`config.mk`:
```
export PLATFORM = ihp-sg13g2
export DESIGN_NAME = rot_arbiter
export DESIGN_NICKNAME = d
export VERILOG_FILES = /design/src/rtl/rot_arbiter.sv
export SDC_FILE = /design/constraint.sdc
export NUM_CORES = 1
export LEC_CHECK = 0
export BUFFER_PORTS_ARGS = -buffer_cell sg13g2_buf_2
export CAP_MARGIN = 20
export CORE_MARGIN = 17
export CORE_UTILIZATION = 48
export CTS_CLUSTER_DIAMETER = 60
export DETAILED_ROUTE_END_ITERATION = 12
export PLACE_DENSITY = 0.76
export SKIP_LAST_GASP = 1
export SYNTH_ARGS = -nofsm -noshare
export SYNTH_HDL_FRONTEND = slang
export SYNTH_SLANG_ARGS = --single-unit
```
`constraint.sdc`:
```
create_clock -name clk -period 3.2 [get_ports clk]
set_clock_uncertainty 0.2 [all_clocks]
set_input_delay 0.32 -clock clk [delete_from_list [all_inputs] [get_ports clk]]
set_output_delay 0.32 -clock clk [all_outputs]
set_load 0.02 [all_outputs]
```
`src/rtl/rot_arbiter.sv`:
```
// rot_arbiter: two requesters share one 16-bit rotate-left unit.
// Requests are arbitrated round-robin. The winner's operand is latched, the
// rotator is held busy for HOLD_CYCLES cycles, and the result is then
// presented with valid/ready backpressure.
//
// state | meaning
// IDLE  | no operation in flight; a pending request is granted combinationally
// BUSY  | operand latched, rotator held for HOLD_CYCLES cycles
// DONE  | result presented on res_*, waiting for res_ready
module rot_arbiter #(
    parameter int HOLD_CYCLES = 2
) (
    input  logic        clk,
    input  logic        rst,
    input  logic        req0,
    input  logic [15:0] data0,
    input  logic [3:0]  amt0,
    output logic        gnt0,
    input  logic        req1,
    input  logic [15:0] data1,
    input  logic [3:0]  amt1,
    output logic        gnt1,
    output logic        res_valid,
    output logic [15:0] res_data,
    output logic        res_id,
    input  logic        res_ready
);

    typedef enum logic [1:0] {
        IDLE = 2'd0,
        BUSY = 2'd1,
        DONE = 2'd2
    } state_t;

    localparam logic [3:0] HOLD_M1 = 4'(HOLD_CYCLES - 1);

    state_t      state;
    logic        ptr;
    logic [3:0]  cnt;
    logic [15:0] op_data;
    logic [3:0]  op_amt;
    logic        op_id;

    logic        grant_any;
    logic        grant_id;
    logic [31:0] rot_wide;
    logic [15:0] rot_result;

    // Arbitration: grant is decided in the IDLE cycle itself so that the
    // operand is captured on the same edge that ends the grant pulse.
    // A lone request wins outright; a tie goes to the requester named by ptr.
    always_comb begin
        grant_any = (state == IDLE) && !rst && (req0 || req1);
        if (req0 && req1) begin
            grant_id = ptr;
        end else begin
            grant_id = req1;
        end
    end

    assign gnt0 = grant_any && !grant_id;
    assign gnt1 = grant_any && grant_id;

    // Shared rotator fed only from the operand registers. Doubling the word
    // and keeping the upper half gives a rotate-left; amt=0 passes through.
    assign rot_wide   = {op_data, op_data} << op_amt;
    assign rot_result = rot_wide[31:16];

    // Sequencing FSM, operand capture, hold counter and result registers.
    always_ff @(posedge clk) begin
        if (rst) begin
            state     <= IDLE;
            ptr       <= 1'b0;
            cnt       <= 4'd0;
            op_data   <= 16'h0000;
            op_amt    <= 4'd0;
            op_id     <= 1'b0;
            res_valid <= 1'b0;
            res_data  <= 16'h0000;
            res_id    <= 1'b0;
        end else begin
            case (state)
                IDLE: begin
                    if (grant_any) begin
                        op_data <= grant_id ? data1 : data0;
                        op_amt  <= grant_id ? amt1 : amt0;
                        op_id   <= grant_id;
                        ptr     <= ~grant_id;
                        cnt     <= HOLD_M1;
                        state   <= BUSY;
                    end
                end
                BUSY: begin
                    if (cnt == 4'd0) begin
                        state     <= DONE;
                        res_valid <= 1'b1;
                        res_data  <= rot_result;
                        res_id    <= op_id;
                    end else begin
                        cnt <= cnt - 4'd1;
                    end
                end
                DONE: begin
                    if (res_ready) begin
                        state     <= IDLE;
                        res_valid <= 1'b0;
                    end
                end
                default: begin
                    state <= IDLE;
                end
            endcase
        end
    end

endmodule

```
# After elaboration in Yosys (flattened, before gate mapping)
# Index checks and enable logic that the tools add are counted.
# totals
output_inout_bits	20
in_bits	45
wordCells	48
register_bits	46
# op_classes
eq_ne	6
n_shift	1
reduce_logical	17
mux	13
bitwise	1
addsub	1
# op_table
cell	n
$shl 32x4->32	1
$mux 16	1
$mux 4	3
$reduce_and 3->1	3
$ne 2x2->1 const B	4
$pmux 4 s2	1
$mux 2	3
$pmux 2 s3	1
$logic_and 1x1->1	5
$logic_not 4->1	1
$reduce_and 2->1	2
$reduce_bool 2->1	2
$sub 4x1->4 const B	1
$mux 1	3
$eq 2x1->1 const B	1
$eq 2x2->1 const B	1
$logic_not 1->1	2
$logic_not 2->1	1
$pmux 1 s2	1
$logic_or 1x1->1	1
$not 1->1	1

# Logic depth before layout (Yosys ltp)
# Gate-level depths: netlist (run 1).
# depth
ltp_word	5
depth_mapped	7

# Least setup slack after synthesis (run 1)
# OpenSTA, ideal clock, no wires.
# synth_path
kind	input port to output port
startpoint	in req1
endpoint	out gnt0
required_time_ps	2680
n_path_buf	3
t_arrival_ps	957
cell_stages	6
slack_ps	1723
path_cell_list	buf_2 > nor2_1 > nand2b_1 > buf_2 > buf_2 > nor3_1
# synth_between
elab_chain_len	4
elab_cells_between_ends	6
classes_between	mux: 1; reduce/logical: 5
# synth_lines
item	line_no	source
from (decl)	19	input logic req1,
$logic_and 1x1->1	54	if (req0 && req1) begin
$mux 1	54	
$logic_not 1->1	61	assign gnt0 = grant_any && !grant_id;
$logic_and 1x1->1 (*)	61	
to (decl)	18	output logic gnt0,
# Mark *: on every way between the ends. The rest lies on a longest branch, timed or not.

# Worst setup path in the final report (run 1)
# layout_path
startpoint	reg state[0]
endpoint	out gnt1
# layout_between
elab_chain_len	4
# layout_lines
item	line_no	source
from (decl)	37	state_t state;
from (signal assigned)	72	state <= IDLE;
from (signal assigned)	90	state <= BUSY;
from (signal assigned)	95	state <= DONE;
$logic_not 2->1	53	grant_any = (state == IDLE) && !rst && (req0 || req1);
$logic_and 1x1->1 (2 in series)	53	
$logic_and 1x1->1	62	assign gnt1 = grant_any && grant_id;
to (decl)	22	output logic gnt1,
# Every way passes these cells.

==> key figures, run 1 <==
Run status
  – Outcome: completed

Placed design
  – IO buf count: 64
  – Routability cong.: 0.551
  – Detailed Place HPWL: 8.76 mm
  – Placed cell area: 0.00667 mm2

Floorplan
  – N_taps: 0
  – Initial Util: 50.5%
  – Die area: 0.0209 mm2
  – Num rows: 28
  – Die H: 145 um
  – Ports: 65
  – Die X: 145 um
  – Area of the core: 0.0116 mm2

Cells and area
  – # fillers: 650
  – Layout cell share with drive strength beyond 1: 15.7%
  – Antenna fix cells: 0
  – Synthesis-to-finish area growth: 16.0%
  – Design Area, Final: 0.00681 mm2
  – Fin nets: 524

Timing
  – Final hold vios: 0
  – RSZ-0062 raised after global routing: no
  – Final setup fails: 0
  – Worst slew pin tran: 318 ps
  – Fmax: 0.604 GHz
  – Slew Limit Fails: 0
  – Max-fanout violation count: 0
  – Setup TNS: 0 ps
  – Rel. slew slack: 87.3%
  – Tmin final: 1660 ps
  – Fin crit share: 51.7%

Detailed routing
  – Vias: 2824
  – Routed len/inst: 22.4 um
  – First-pass DRT Iterations: 5
  – Drt total wl: 10.7 mm
  – DRT antenna net count: 0
  – Via density: 5.90
  – DRC violations left: 0
  – First DRT Iteration DRCs: 173

Global route
  – Total track usage: 7.14%
  – Vias in the first global route: 3041
  – Metal4 usage: 0.0873%
  – GRT overflow: 0
  – GRT Metal2 Usage: 17.0%
  – Largest net degree at the start of global routing: 9
  – Global route hottest layer: Metal2
  – Initial antenna violation count: 0
  – Metal3 Usage GRT: 12.0%
  – Global-route wire length before repair: 17.7 mm

Hold path
  – Worst min-delay path class: reg2reg

Worst setup path
  – Crit. End Element: primary output
  – Worst Path Required: 2680 ps
  – Crit path launch type: register
  – Crit Path Max Fanout: 8
  – Worst setup path class: reg2out
  – Crit path arrival time: 1140 ps

CTS
  – Clock Tree Buf Depth: 2
  – CTS sink cnt: 46
  – Post-CTS Hold Buffers: 0
  – Clk Latency, worst-skew pair: 230 ps
  – CTS tree: built
  – CTS resizes: 0
  – Root buffer cell: buf_4
  – Number of CTS-inserted buffers: 9
  – Clk pin slew, worst setup/hold paths: 50 ps
  – H-tree depth: 3
  – Setup bufs post-CTS: 0

Yosys
  – Synth area leaders: dfrbpq_1 38%, mux4_1 11%, nand3b_1 7.1%, nor3_1 7.1%, mux2_1 6.2%
  – #FFs+latches synth: 46
  – Synth warn: 1
  – Largest area contributor in the netlist: dfrbpq_1
  – Mean Syn Cell Area: 16.5 um2
  – Main flop type after synthesis: dfrbpq_1
  – Post-Syn Area: 0.00587 mm2
  – Synth unique cells: 25
  – Seq/Total Area, Yosys: 38.4%
  – Post-synthesis cell count: 356
  – Area share of the leading cell type in the synthesized netlist: 38.4%

Power and ir drop
  – Design Power: 1.51 mW
  – Peak supply drop: 1690 uV
  – LEAKAGE: 329 nW
  – Pwr per Cell Area: 221 mW/mm2

Job
  – Max-cap violation count: 0
per-layer routing:
metal | routed length [um] | up-vias
Metal4 | 188 | 0
Metal1 | - | 1514
Metal2 | 5380 | 1273
Metal3 | 5170 | 37
Metal5 | 0 | -
power breakdown:
group	total, mW	internal, mW	switching, mW
clock	0.231	0.105	0.125
combinational	0.378	0.202	0.176
sequential	0.899	0.852	0.0462
total	1.51	1.16	0.348
final cells by class:
| class | instances | area, um2 | area share [%] |
|---|---|---|---|
| multi-input cells | 247 | 3070 | 45.1 |
| flip-flops and latches | 46 | 2250 | 33.1 |
| repair buffers | 106 | 885 | 13.0 |
| tie cells | 46 | 334 | 4.90 |
| clock buffers | 9 | 131 | 1.92 |
| inverters | 23 | 125 | 1.84 |
| clock inverters | 2 | 10.9 | 0.160 |
path summary, 6_finish.rpt:
kind	end	startpoint	slack, ps	cells after the start
max reg2reg	res_data[4]	op_amt[1]	1620	5
min reg2reg	op_id	op_id	110	2
min	op_id	op_id	110	2
max	gnt1	state[0]	1540	5
cells in the mapped netlist, types with 4 or more instances:
cell and number:
buf_4 4, a21oi_1 25, buf_8 5, nand2_1 4
inv_1 23, nand3b_1 33, mux2_1 20, buf_2 11
mux4_1 17, and3_1 20, nor2b_1 4, nor2_1 29
dfrbpq_1 46, o21ai_1 4, nor3_1 46, nand3_1 34
buf_1 19
worst max-delay path, stage by stage, from the launching register on:
cell and delay (ps):
dfrbpq_1 230, nor2_1 130, nand2b_1 130, buf_1 170, nor3_1 110, buf_2 130
cells by family (layout without fill, tap and decap cells):
logic type | after synthesis | in the layout | share of synthesized area [%]
mux | 37 | 37 | 17.2
simple gates | 180 | 180 | 30.4
flops | 46 | 46 | 38.4
other cells | 1 | 46 | 0.124
buf+inv | 62 | 140 | 9.18
compound gates | 30 | 30 | 4.70
per-stage QoR:
stage               cells  util [%]  worst slack [ps]  hold WS [ps]
global placement      468      57.3              1560          92.7
CTS                   479      58.6              1560           118
finish                479      58.6              1540           114
global route          479      58.6              1450           114
floorplan             401         -              1720          75.2
detailed placement    468      57.3              1510           108
flip-flops by register name, indices dropped and copies added (netlist names):
register	count
state	2
res_valid	1
op_data	16
res_data	16
res_id	1
op_id	1
cnt	4
ptr	1
op_amt	4
cell usage in the layout, fill, tap and decap left out:
cell and instances:
a21o_1 1, dfrbpq_1 46, nor4_2 1, nand2_1 4
nand3_1 34, mux2_1 20, tiehi 46, or2_1 2
inv_1 25, mux4_1 17, nor2_1 29, and3_1 20
nand2b_1 2, nand3b_1 33, nor4_1 2, and2_1 2
o21ai_1 4, buf_1 42, nand2b_2 1, buf_2 64
nor2b_1 4, nor3_1 46, a21oi_1 25, buf_4 9
No activity file was read; power rests on OpenSTA's default activity.
==> inputs of run 2 (changes only) <==
--- a/config.mk
+++ b/config.mk
@@ -5,13 +5,14 @@
 export SDC_FILE = /design/constraint.sdc
 export NUM_CORES = 1
 export LEC_CHECK = 0
+export ABC_AREA = 1
 export BUFFER_PORTS_ARGS = -buffer_cell sg13g2_buf_2
 export CAP_MARGIN = 20
 export CORE_MARGIN = 17
 export CORE_UTILIZATION = 48
 export CTS_CLUSTER_DIAMETER = 60
 export DETAILED_ROUTE_END_ITERATION = 12
-export PLACE_DENSITY = 0.76
+export PLACE_DENSITY = 0.79
 export SKIP_LAST_GASP = 1
 export SYNTH_ARGS = -nofsm -noshare
 export SYNTH_HDL_FRONTEND = slang
==> constraint.sdc (replaced) <==
create_clock -name clk -period 1.3 [get_ports clk]
set_clock_uncertainty 0.2 [all_clocks]
set_input_delay 0.13 -clock clk [delete_from_list [all_inputs] [get_ports clk]]
set_output_delay 0.13 -clock clk [all_outputs]
set_load 0.02 [all_outputs]
==> run 2 against run 1 <==
  * Worst setup slack lost 1500 ps
  * Clock-buffer cell count is the same
  * Sequential power grew 130%
  * Flip-flop and latch count is the same
  * Via count grew 20%
  * Utilization grew 11 points
  * Highest routed layer unchanged
  * Combinational power grew 110%
  * Critical path depth is the same
==> key figures, run 2 <==
Run status
  – Outcome: completed

Timing
  – Final hold vios: 0
  – Slew Limit Fails: 0
  – Fmax: 0.781 GHz
  – Tmin final: 1280 ps
  – Max-fanout violation count: 0
  – Fin crit share: 98.4%
  – Final WS setup: 20.3 ps
  – WHS: 59.1 ps
  – Rel. slew slack: 93.0%
  – Final setup fails: 0
  – Worst slew pin tran: 176 ps
  – Setup TNS: 0 ps
  – RSZ-0062 raised after global routing: yes

Placed design
  – IO buf count: 64
  – Pre-CTS setup slack: -10.9 ps
  – Detailed Place HPWL: 9.50 mm
  – Routability cong.: 0.544
  – Placed Cells: 535

Global route
  – Initial antenna violation count: 0
  – Total track usage: 9.56%
  – Global-route wire length before repair: 21.3 mm
  – Vias in the first global route: 3364
  – GRT overflow: 0
  – Largest net degree at the start of global routing: 9

Yosys
  – Post-Syn Area: 0.00549 mm2
  – Seq/Total Area, Yosys: 41.0%
  – #FFs+latches synth: 46
  – Mean Syn Cell Area: 13.4 um2
  – Area share of the leading cell type in the synthesized netlist: 41.0%
  – Largest area contributor in the netlist: dfrbpq_1
  – Most numerous cell in the Yosys netlist: nand2_1
  – Synth warn: 1
  – Post-synthesis cell count: 409
  – Most frequent cells after synthesis: 116 x nand2_1, 65 x nand3_1, 46 x dfrbpq_1, 35 x a21oi_1, 28 x inv_1
  – Synth area leaders: dfrbpq_1 41%, nand2_1 15%, nand3_1 11%, a21oi_1 5.8%, a22oi_1 3.9%
  – Synth unique cells: 27
  – Main flop type after synthesis: dfrbpq_1

Detailed routing
  – Via density: 5.66
  – First-pass DRT Iterations: 4
  – Vias: 3382
  – DRT antenna net count: 0
  – Drt total wl: 13.7 mm
  – DRC violations left: 0
  – Routed len/inst: 23.0 um
  – First DRT Iteration DRCs: 361

Floorplan
  – Area of the core: 0.0109 mm2
  – Die H: 141 um
  – Die X: 141 um
  – Die area: 0.0199 mm2
  – Ports: 65
  – N_taps: 0
  – Initial Util: 50.5%
  – Num rows: 27

Worst setup path
  – FF-to-FF Start: state[0]
  – Worst reg2reg endpoint: op_amt[1]
  – CP max stage delay: 210 ps
  – Critical path's slowest cell: dfrbpq_2
  – Crit path arrival time: 950 ps
  – Crit path launch type: register
  – Crit. End Element: primary output
  – R2R Setup Slk: 30 ps
  – Worst setup path class: reg2out
  – Critical Path End: gnt0
  – Crit Path Max Fanout: 4
  – Worst-path cell chain: nor3_2, nand2_2, nor2_2, buf_2, buf_8
  – Reg2reg path depth: 7
  – Worst Path Required: 970 ps
  – Critical Path Source: state[0]

Power and ir drop
  – Design Power: 3.49 mW
  – LEAKAGE: 262 nW
  – Pwr per Cell Area: 461 mW/mm2
  – Peak supply drop: 8610 uV

CTS
  – CTS tree: built
  – CTS sink cnt: 46
  – Clock Tree Buf Depth: 2
  – Clk Latency, worst-skew pair: 230 ps
  – H-tree depth: 3
  – Root buffer cell: buf_4
  – Number of CTS-inserted buffers: 9
  – Clk pin slew, worst setup/hold paths: 40 ps

Cells and area
  – Fin nets: 643
  – Largest registers: op_data (16), res_data (16)
  – Most common cell after layout, fill and taps aside: nand2_1
  – Synthesis-to-finish area growth: 37.8%
  – Most frequent cells in the layout: 112 x nand2_1, 80 x buf_2, 65 x nand3_1, 46 x tiehi, 43 x dlygate4sd3_1
  – Layout cell share with drive strength beyond 1: 26.3%
  – Cell Count, Final, Fillers Out: 598
  – Antenna fix cells: 0

Job
  – Max-cap violation count: 0

Hold path
  – Worst min-delay path class: in2reg
  – WHS Path Cells: 5
run 2: changes by cell type after synthesis, moves of 19 or more:
cell      before  now
a22oi_1        0   20
nor2_1        29    4
nand2_1        4  116
nand3b_1      33    1
nand3_1       34   65
nor3_1        46    1
and3_1        20    1
mux2_1        20    0
run 2: cells by family (layout without fill, tap and decap cells):
kind of cell,count (synthesis),count (layout),synth area share (%)
DFF,46,46,41.0
other,1,46,0.132
and+or+nand+nor,235,235,36.6
buffers and inverters,58,202,9.38
AOI/OAI and AO/OA,69,69,12.8
run 2: per-stage QoR:
stage | instance area [um2] | util (%)
after detailed placement | 6490 | 59.7
after CTS | 7400 | 68.0
after floorplan | 5820 | -
after global routing | 7570 | 69.6
final | 7570 | 69.6
after global placement | 6490 | 59.7
run 2: worst min-delay path by stage:
stage / from / end / slack, ps
after floorplan: amt0[0] / op_amt[0] / 40
after global placement: cnt[3] / cnt[3] / 80
after CTS: rst / res_id / 40
after detailed placement: cnt[3] / cnt[3] / 80
after global routing: rst / cnt[3] / 50
final: rst / res_id / 60
run 2: cell type report:
type	instances	area, um2
fillers	525	3310
multi-input cells	304	2750
inverters	33	207
flip-flops and latches	46	2260
repair buffers	158	1870
clock buffers	9	131
clock inverters	2	10.9
tie cells	46	334
run 2: where the power goes:
group / internal, mW / switching (mW) / total [mW]
Combinational: 0.378 / 0.432 / 0.811
Clock: 0.259 / 0.315 / 0.574
Sequential: 2.06 / 0.0512 / 2.11
run 2: what timing repair did:
item	4_1_cts	5_1_grt
endpoints found under the setup margin	14	41
setup buffers	5	4
pin swaps	2	8
hold buffers	43	0
resized for setup	2	30
endpoints found under the hold margin	25	0
run 2: critical path, delay by kind of cell, from the launching register on:
family,cells,cell delay (ps)
buffers and inverters,2,190
AND/OR/NAND/NOR,3,320
flip-flops,1,210
run 2: per-layer routing:
metal   vias to the layer above  global-route usage [%]  wire [um]
Metal2                     1494                    26.5       7410
Metal1                     1712                       -          -
Metal5                        -                       0          0
Metal3                      176                    12.6       5090
Metal4                        0                   0.934       1250
==> inputs of run 3 (changes only) <==
--- a/config.mk
+++ b/config.mk
@@ -13,6 +13,7 @@
 export CTS_CLUSTER_DIAMETER = 60
 export DETAILED_ROUTE_END_ITERATION = 12
 export PLACE_DENSITY = 0.79
+export RECOVER_POWER = 100
 export SKIP_LAST_GASP = 1
 export SYNTH_ARGS = -nofsm -noshare
 export SYNTH_HDL_FRONTEND = slang
==> run 3 against run 2 <==
  * First-iteration DRC count down 19%
  * Clock-buffer cell count stayed put
  * Combinational power decreased by 1%
  * Worst setup slack worse by 7.3 ps
  * Utilization down 0.30 points
  * Highest routed layer unchanged
==> key figures, run 3 (synthesized netlist as in run 2, its figures left out) <==
CTS
  – H-tree depth: 3
  – Clk pin slew, worst setup/hold paths: 40 ps
  – CTS sink cnt: 46
  – Root buffer cell: buf_4
  – Clk Latency, worst-skew pair: 230 ps
  – CTS tree: built
  – Number of CTS-inserted buffers: 9
  – Clock Tree Buf Depth: 2

Job
  – Max-cap violation count: 0

Power and ir drop
  – LEAKAGE: 261 nW
  – Logic pwr share: 23.0%
  – Share of power burned in registers: 60.6%
  – Sw power: 0.793 mW
  – Switching Fraction: 22.8%
  – Peak supply drop: 13300 uV
  – Clock power frac: 16.4%
  – Pint: 2.68 mW
  – Pwr per Cell Area: 462 mW/mm2

Placed design
  – Pre-CTS setup slack: -10.9 ps
  – IO buf count: 64
  – Placed Cells: 535
  – Detailed Place HPWL: 9.50 mm
  – Routability cong.: 0.544
  – Placed cell area: 0.00649 mm2

Cells and area
  – Antenna fix cells: 0
  – Largest registers: op_data (16), res_data (16)
  – Cell Count, Final, Fillers Out: 598
  – Core Util, Final: 69.3%
  – Design Area, Final: 0.00754 mm2
  – Most common cell after layout, fill and taps aside: nand2_1
  – Most frequent cells in the layout: 112 x nand2_1, 65 x nand3_1, 62 x buf_2, 46 x tiehi, 43 x dlygate4sd3_1
  – Fin nets: 643
  – Synthesis-to-finish area growth: 37.2%
  – Layout cell share with drive strength beyond 1: 23.2%

Detailed routing
  – Routed len/inst: 23.0 um
  – Drt total wl: 13.8 mm
  – First DRT Iteration DRCs: 292
  – DRT antenna net count: 0
  – DRC violations left: 0
  – First-pass DRT Iterations: 4
  – Via density: 5.72
  – Vias: 3420

Global route
  – Vias in the first global route: 3364
  – Initial antenna violation count: 0
  – Total track usage: 9.56%
  – Largest net degree at the start of global routing: 9
  – GRT overflow: 0
  – Global-route wire length before repair: 21.3 mm

Floorplan
  – Die X: 141 um
  – Ports: 65
  – Area of the core: 0.0109 mm2
  – Initial Util: 50.5%
  – Die area: 0.0199 mm2
  – N_taps: 0
  – Num rows: 27
  – Die H: 141 um

Worst setup path
  – Worst Path Required: 970 ps
  – Critical path buffers and inverters: 2
  – Crit Path Max Fanout: 4
  – Worst setup path class: reg2out
  – Crit path arrival time: 960 ps
  – Crit. End Element: primary output
  – CP max stage delay: 210 ps
  – Worst-path cell chain: nor3_2, nand2_2, nor2_2, buf_2, buf_8
  – Crit path launch type: register
  – Delay-heaviest family, CP: simple AND/OR/NAND/NOR gates
  – Critical path's slowest cell: dfrbpq_2

Timing
  – Final WS setup: 13.0 ps
  – Final setup fails: 0
  – Final hold vios: 0
  – RSZ-0062 raised after global routing: yes
  – Max-fanout violation count: 0
  – Tmin final: 1290 ps
  – Setup TNS: 0 ps
  – Rel. slew slack: 92.9%
  – Fmax: 0.777 GHz
  – Slew Limit Fails: 0
  – Worst slew pin tran: 178 ps
  – Fin crit share: 99.0%

Run status
  – Outcome: completed

Hold path
  – Worst min-delay path class: in2reg
run 3: changes by cell type in the layout (fill, tap and decap cells not counted):
cell	previous run	this run
buf_1	23	41
buf_2	80	62
run 3: cell type report:
class                      instances  area, um2
multi-input combinational        304       2750
sequential                        46       2260
timing repair buffer             158       1840
clock buffer                       9        131
fill                             535       3340
tie                               46        334
inverter                          33        207
clock inverter                     2       10.9
run 3: worst paths after layout:
path,to,from,depth (start not counted),slack (ps)
max,gnt0,state[0],5,10
min,cnt[3],rst,4,60
max reg2reg,op_amt[1],state[0],7,20
min reg2reg,cnt[3],cnt[3],1,90
run 3: timing repair:
| item | in CTS | in global routing |
|---|---|---|
| pin swaps | 2 | 8 |
| setup endpoints to repair | 14 | 41 |
| hold endpoints to repair | 25 | 0 |
| resized for setup | 2 | 30 |
| setup buffers | 5 | 4 |
| hold buffers | 43 | 0 |
run 3: power by group through the flow:
| stage | clock network [mW] | registers (mW) | logic [mW] |
|---|---|---|---|
| floorplan | 0 | 2.14 | 0.438 |
| global placement | 0 | 2.12 | 0.639 |
| detailed placement | 0 | 2.13 | 0.659 |
| CTS | 0.589 | 2.10 | 0.752 |
| global route | 0.641 | 2.12 | 0.880 |
| finish | 0.569 | 2.11 | 0.801 |
run 3: worst reg2reg max path, stage delays in order (launching register included):
cell	delay [ps]
dfrbpq_2	210
nor3_2	130
nand2_2	110
nor2_2	100
buf_2	150
buf_8	100
a22oi_1	60
a21oi_1	100
run 3: metrics by stage:
stage | power, mW | hold slack (ps)
2_1_floorplan | 2.58 | 40.0
3_5_place_dp | 2.79 | 83.0
4_1_cts | 3.44 | 40.1
6_report | 3.48 | 62.6
3_3_place_gp | 2.76 | 75.1
5_1_grt | 3.64 | 50.1
run 3: routing by layer:
layer	track usage, %	routed length (um)	share of wire [%]	vias up
Metal5	0	0	0	-
Metal4	0.934	1290	9.4	0
Metal3	12.6	5110	37	185
Metal2	26.5	7370	53	1523
Metal1	-	-	-	1712
